<file path="src/rtl/cache_mem_arbiter.sv">
// Shares the unified main memory between the I-cache and D-cache miss handlers:
// D before I, block fills issued as back-to-back word reads, single-word write-through stores.
module cache_mem_arbiter #(
  parameter int ADDR_W          = 16,
  parameter int DATA_W          = 16,
  parameter int WORDS_PER_BLOCK = 8,
  parameter int MEM_LATENCY     = 4
) (
  input  logic              clk,
  input  logic              rst_n,
  input  logic              i_req,
  input  logic [ADDR_W-1:0] i_addr,
  input  logic              d_req,
  input  logic              d_wr_req,
  input  logic [ADDR_W-1:0] d_addr,
  input  logic [DATA_W-1:0] d_wdata,
  output logic              mem_en,
  output logic              mem_wr,
  output logic [ADDR_W-1:0] mem_addr,
  output logic [DATA_W-1:0] mem_wdata,
  input  logic [DATA_W-1:0] mem_rdata,
  input  logic              mem_rvalid,
  output logic              fill_we,
  output logic              fill_sel,
  output logic [ADDR_W-1:0] fill_addr,
  output logic [DATA_W-1:0] fill_data,
  output logic              i_done,
  output logic              d_done,
  output logic              busy
);

  localparam int OW = $clog2(WORDS_PER_BLOCK);
  localparam int CW = OW + 1;
  localparam logic [CW-1:0] WPB_C  = CW'(WORDS_PER_BLOCK);
  localparam logic [CW-1:0] LAST_C = CW'(WORDS_PER_BLOCK - 1);

  typedef enum logic [1:0] {IDLE, FILL, WRITE, DONE} state_t;

  state_t              state, state_nxt;
  logic                owner, owner_nxt;
  logic [ADDR_W-2:0]   addr_q, addr_nxt;
  logic [DATA_W-1:0]   wdata_q, wdata_nxt;
  logic [CW-1:0]       ic, ic_nxt;
  logic [CW-1:0]       rc, rc_nxt;

  // Byte bit 0 never matters: the memory is word-addressed.
  logic unused_addr_bits;
  assign unused_addr_bits = ^{i_addr[0], d_addr[0]};

  always_ff @(posedge clk) begin
    if (!rst_n) begin
      state   <= IDLE;
      owner   <= 1'b0;
      addr_q  <= '0;
      wdata_q <= '0;
      ic      <= '0;
      rc      <= '0;
    end else begin
      state   <= state_nxt;
      owner   <= owner_nxt;
      addr_q  <= addr_nxt;
      wdata_q <= wdata_nxt;
      ic      <= ic_nxt;
      rc      <= rc_nxt;
    end
  end

  // Memory and fill outputs depend only on registered state/counters, never on a req input.
  always_comb begin
    state_nxt = state;
    owner_nxt = owner;
    addr_nxt  = addr_q;
    wdata_nxt = wdata_q;
    ic_nxt    = ic;
    rc_nxt    = rc;
    mem_en    = 1'b0;
    mem_wr    = 1'b0;
    mem_addr  = '0;
    mem_wdata = '0;
    fill_we   = 1'b0;
    fill_sel  = 1'b0;
    fill_addr = '0;
    fill_data = '0;
    i_done    = 1'b0;
    d_done    = 1'b0;

    case (state)
      IDLE: begin
        if (d_wr_req) begin
          owner_nxt = 1'b1;
          addr_nxt  = d_addr[ADDR_W-1:1];
          wdata_nxt = d_wdata;
          state_nxt = WRITE;
        end else if (d_req) begin
          owner_nxt = 1'b1;
          addr_nxt  = d_addr[ADDR_W-1:1];
          state_nxt = FILL;
        end else if (i_req) begin
          owner_nxt = 1'b0;
          addr_nxt  = i_addr[ADDR_W-1:1];
          state_nxt = FILL;
        end
      end

      FILL: begin
        if (ic < WPB_C) begin
          mem_en   = 1'b1;
          mem_addr = {addr_q[ADDR_W-2:OW], ic[OW-1:0], 1'b0};
          ic_nxt   = ic + CW'(1);
        end
        if (mem_rvalid) begin
          fill_we   = 1'b1;
          fill_sel  = owner;
          fill_addr = {addr_q[ADDR_W-2:OW], rc[OW-1:0], 1'b0};
          fill_data = mem_rdata;
          rc_nxt    = rc + CW'(1);
          if (rc == LAST_C) state_nxt = DONE;
        end
      end

      WRITE: begin
        mem_en    = 1'b1;
        mem_wr    = 1'b1;
        mem_addr  = {addr_q, 1'b0};
        mem_wdata = wdata_q;
        state_nxt = DONE;
      end

      DONE: begin
        i_done    = ~owner;
        d_done    = owner;
        ic_nxt    = '0;
        rc_nxt    = '0;
        state_nxt = IDLE;
      end

      default: state_nxt = IDLE;
    endcase
  end

  assign busy = (state != IDLE);

endmodule

</file>
<file path="config.mk">
export PLATFORM = asap7
export DESIGN_NAME = cache_mem_arbiter
export DESIGN_NICKNAME = d
export VERILOG_FILES = /design/src/rtl/cache_mem_arbiter.sv
export SDC_FILE = /design/constraint.sdc
export NUM_CORES = 1
export LEC_CHECK = 0
export ABC_AREA = 1
export BUFFER_PORTS_ARGS = -buffer_cell BUFx4_ASAP7_75t_R
export CAP_MARGIN = 25
export CORE_ASPECT_RATIO = 1.2
export CORE_MARGIN = 2
export CORE_UTILIZATION = 45
export CORNER = WC
export CTS_CLUSTER_SIZE = 20
export DETAILED_ROUTE_END_ITERATION = 12
export GPL_TIMING_DRIVEN = 0
export PLACE_DENSITY = 0.83
export SYNTH_ARGS = -nofsm -noshare
export SYNTH_HDL_FRONTEND = slang
export SYNTH_SLANG_ARGS = --single-unit
</file>
<file path="constraint.sdc">
# times in ps, capacitances in fF
create_clock -name clk -period 860 [get_ports clk]
set_input_delay 86 -clock clk [delete_from_list [all_inputs] [get_ports clk]]
set_output_delay 86 -clock clk [all_outputs]
set_load 0.5 [all_outputs]
</file>
==> load_flow_metrics.sql <==
INSERT INTO impl_metrics (metric_group, metric, value, unit) VALUES
('timing', 'final.period_utilization', '65.6', '%'),
('global_routing', 'globalRoute.totalOverflow', '0', ''),
('drt', 'vias', '3183', ''),
('synth', 'synth_area', '37.8', 'µm²'),
('global_routing', 'grt.m3_usage', '13.3', '%'),
('final_layout', 'final_cell_count_no_fill', '531', ''),
('drt', 'drt_first_iter_violations', '70', ''),
('synth', 'ys.warnings.count', '1', ''),
('drt', 'drcViolationCount', '0', ''),
('placed_design', 'placement.io_buffers', '135', ''),
('synth', 'netlist_top_cells_count', 'DFFHQNx1, NOR2x1, AOI21x1', ''),
('synth', 'synth.area.top_cells', 'DFFHQNx1, AOI21x1, NOR2x1', ''),
('final_layout', 'finish.utilization', '67.2', '%'),
('drt', 'post_detailed_route_wirelength_per_cell', '1.95', 'µm'),
('pwr', 'powerDensity', '2440', 'nW/µm²'),
('synth', 'yosysTopAreaCell', 'DFFHQNx1', ''),
('floorplanning', 'core_area', '80.8', 'µm²'),
('final_layout', 'finish.instance_area', '54.3', 'µm²'),
('drt', 'drt-pass1-iter-count', '3', ''),
('critical_path', 'cp.arrival', '478', 'ps'),
('timing', 'finalSetupViolations', '0', ''),
('status', 'outcome', 'completed', ''),
('clock_network', 'clock_slew_seen_by_the_registers_of_the_worst_setup_and_hold_paths', '60', 'ps'),
('final_layout', 'final_layout_size_suffix_gt1_share', '47.3', '%'),
('critical_path', 'worstReg2RegEnd', 'wdata_q[15]', ''),
('critical_path', 'end_kind', 'output pin', ''),
('floorplanning', 'start_util', '46.8', '%'),
('clock_network', 'cts-root-to-sink-buffers', '2', ''),
('final_layout', 'layout-area-overhead-vs-synth', '43.5', '%'),
('drt', 'vias_per_cell', '5.99', ''),
('synth', 'ys_types', '27', ''),
('global_routing', 'largest_net_degree_at_the_start_of_global_routing', '13', ''),
('placed_design', 'dp_cells', '524', ''),
('placed_design', 'placedInstanceArea', '53.8', 'µm²'),
('timing', 'slew_worst_pin', '121', 'ps'),
('critical_path', 'crit_required', '774', 'ps'),
('pwr', 'power.sequential.fraction', '44.8', '%'),
('pwr', 'comb_power_share', '39.3', '%'),
('job', 'max_cap_violations', '0', ''),
('clock_network', 'clock_sink_count', '42', ''),
('critical_path', 'worstRegToRegCells', '6', ''),
('pwr', 'total_leakage_power', '825', 'nW'),
('clock_network', 'cts_tree', 'built', ''),
('clock_network', 'clock_latency', '82', 'ps'),
('placed_design', 'place_worst_setup_slack', '400', 'ps'),
('min_path', 'worstHoldPathType', 'in2reg', ''),
('floorplanning', 'chipHeight', '14.0', 'µm'),
('synth', 'synth_area_per_cell', '0.120', 'µm²'),
('synth', 'synthMostInstantiatedCell', 'DFFHQNx1', ''),
('timing', 'min_period', '564', 'ps'),
('floorplanning', 'boundaryPins', '141', ''),
('drt', 'drt.antenna.violating_nets', '0', ''),
('floorplanning', 'fp.dieArea', '174', 'µm²'),
('critical_path', 'timing_worst_setup_path_type', 'reg2out', ''),
('timing', 'achievable-frequency', '1.77', 'GHz'),
('global_routing', 'globalRoutem2Util', '12.8', '%'),
('clock_network', 'cts.hold.buffers_added', '0', ''),
('clock_network', 'cts_made_buffers', '5', ''),
('drt', 'route.final.wire_length', '1040', 'µm'),
('clock_network', 'cts.htree.levels', '2', ''),
('timing', 'post-route-worst-setup-slack', '296', 'ps'),
('pwr', 'ir_drop', '0.000751', 'V'),
('synth', 'synth.top_cell.area_share', '32.4', '%'),
('pwr', 'pwr-share-clk', '15.9', '%'),
('critical_path', 'critical_path.max_fanout', '10', ''),
('final_layout', 'layout.nets', '529', ''),
('timing', 'slew_headroom', '62.3', '%'),
('synth', 'synth-main-ff-cell', 'DFFHQNx1', ''),
('pwr', 'power.share.switching', '33.0', '%'),
('placed_design', 'routability_cong', '0.557', ''),
('global_routing', 'vias_in_the_first_global_route', '3152', '');
routing by layer:
layer  vias to the layer above  wire length (µm)
M6                           0                 0
M3                         203               451
M1                        1314                 -
M2                        1574               311
M7                           -                 0
M4                          92               154
M5                           0               117
power groups by stage:
stage                     Combinational (mW)  Sequential [mW]  Clock, mW
after global placement                0.0521           0.0612          0
after floorplan                       0.0339           0.0608          0
after global routing                  0.0550           0.0598     0.0228
after detailed placement              0.0525           0.0614          0
final                                 0.0521           0.0594     0.0211
after CTS                             0.0527           0.0595     0.0213
kinds of logic after synthesis:
kind of cell	synth area share, %
other cells	0.116
simple gates	26.1
buf+inv	11.9
flops	32.4
compound gates	29.6
final cells by class:
cell class / count / area (µm²)
tie cells: 2 / 0.0875
clock buffers: 6 / 0.481
well taps: 72 / 2.10
inverters: 37 / 1.71
fillers: 451 / 26.5
flip-flops and latches: 42 / 12.2
multi-input cells: 208 / 21.0
clock inverters: 1 / 0.0729
plain buffers: 28 / 2.80
repair buffers: 135 / 13.8
state kept, by name, indices dropped and copies added, names as in the netlist:
name	flops
ic	4
state	2
owner	1
wdata_q	16
rc	4
addr_q	15
worst max-delay path: stages, from the launching register on:
cell and delay [ps]:
DFFHQNx1 135, INVx2 28, NOR2x1 28, NAND2x1 34
BUFx6f 43, BUFx3 55, NOR2x1 24, BUFx4 43
cells in the final DEF (no fill, tap or decap), types with 6 or more instances in the layout:
| master | synthesis | layout |
|---|---|---|
| OAI21x1 | 20 | 20 |
| NAND2x1 | 6 | 6 |
| AOI21x1 | 37 | 37 |
| OA21x2 | 19 | 19 |
| BUFx2 | 17 | 22 |
| BUFx4 | 1 | 136 |
| NOR2x1 | 38 | 38 |
| AND2x2 | 18 | 18 |
| INVx1 | 33 | 33 |
| DFFHQNx1 | 42 | 42 |
| AND3x1 | 33 | 33 |
| AO21x1 | 20 | 20 |
how the worst min path moves through the flow:
stage | from | endpoint | depth (start not counted)
after global placement | wdata_q[11] | wdata_q[11] | 1
after detailed placement | wdata_q[13] | wdata_q[13] | 1
after floorplan | wdata_q[0] | wdata_q[0] | 1
final | d_wdata[1] | wdata_q[1] | 3
after CTS | d_wdata[1] | wdata_q[1] | 3
after global routing | d_wdata[3] | wdata_q[3] | 3
(Power assumes the default switching activity.)
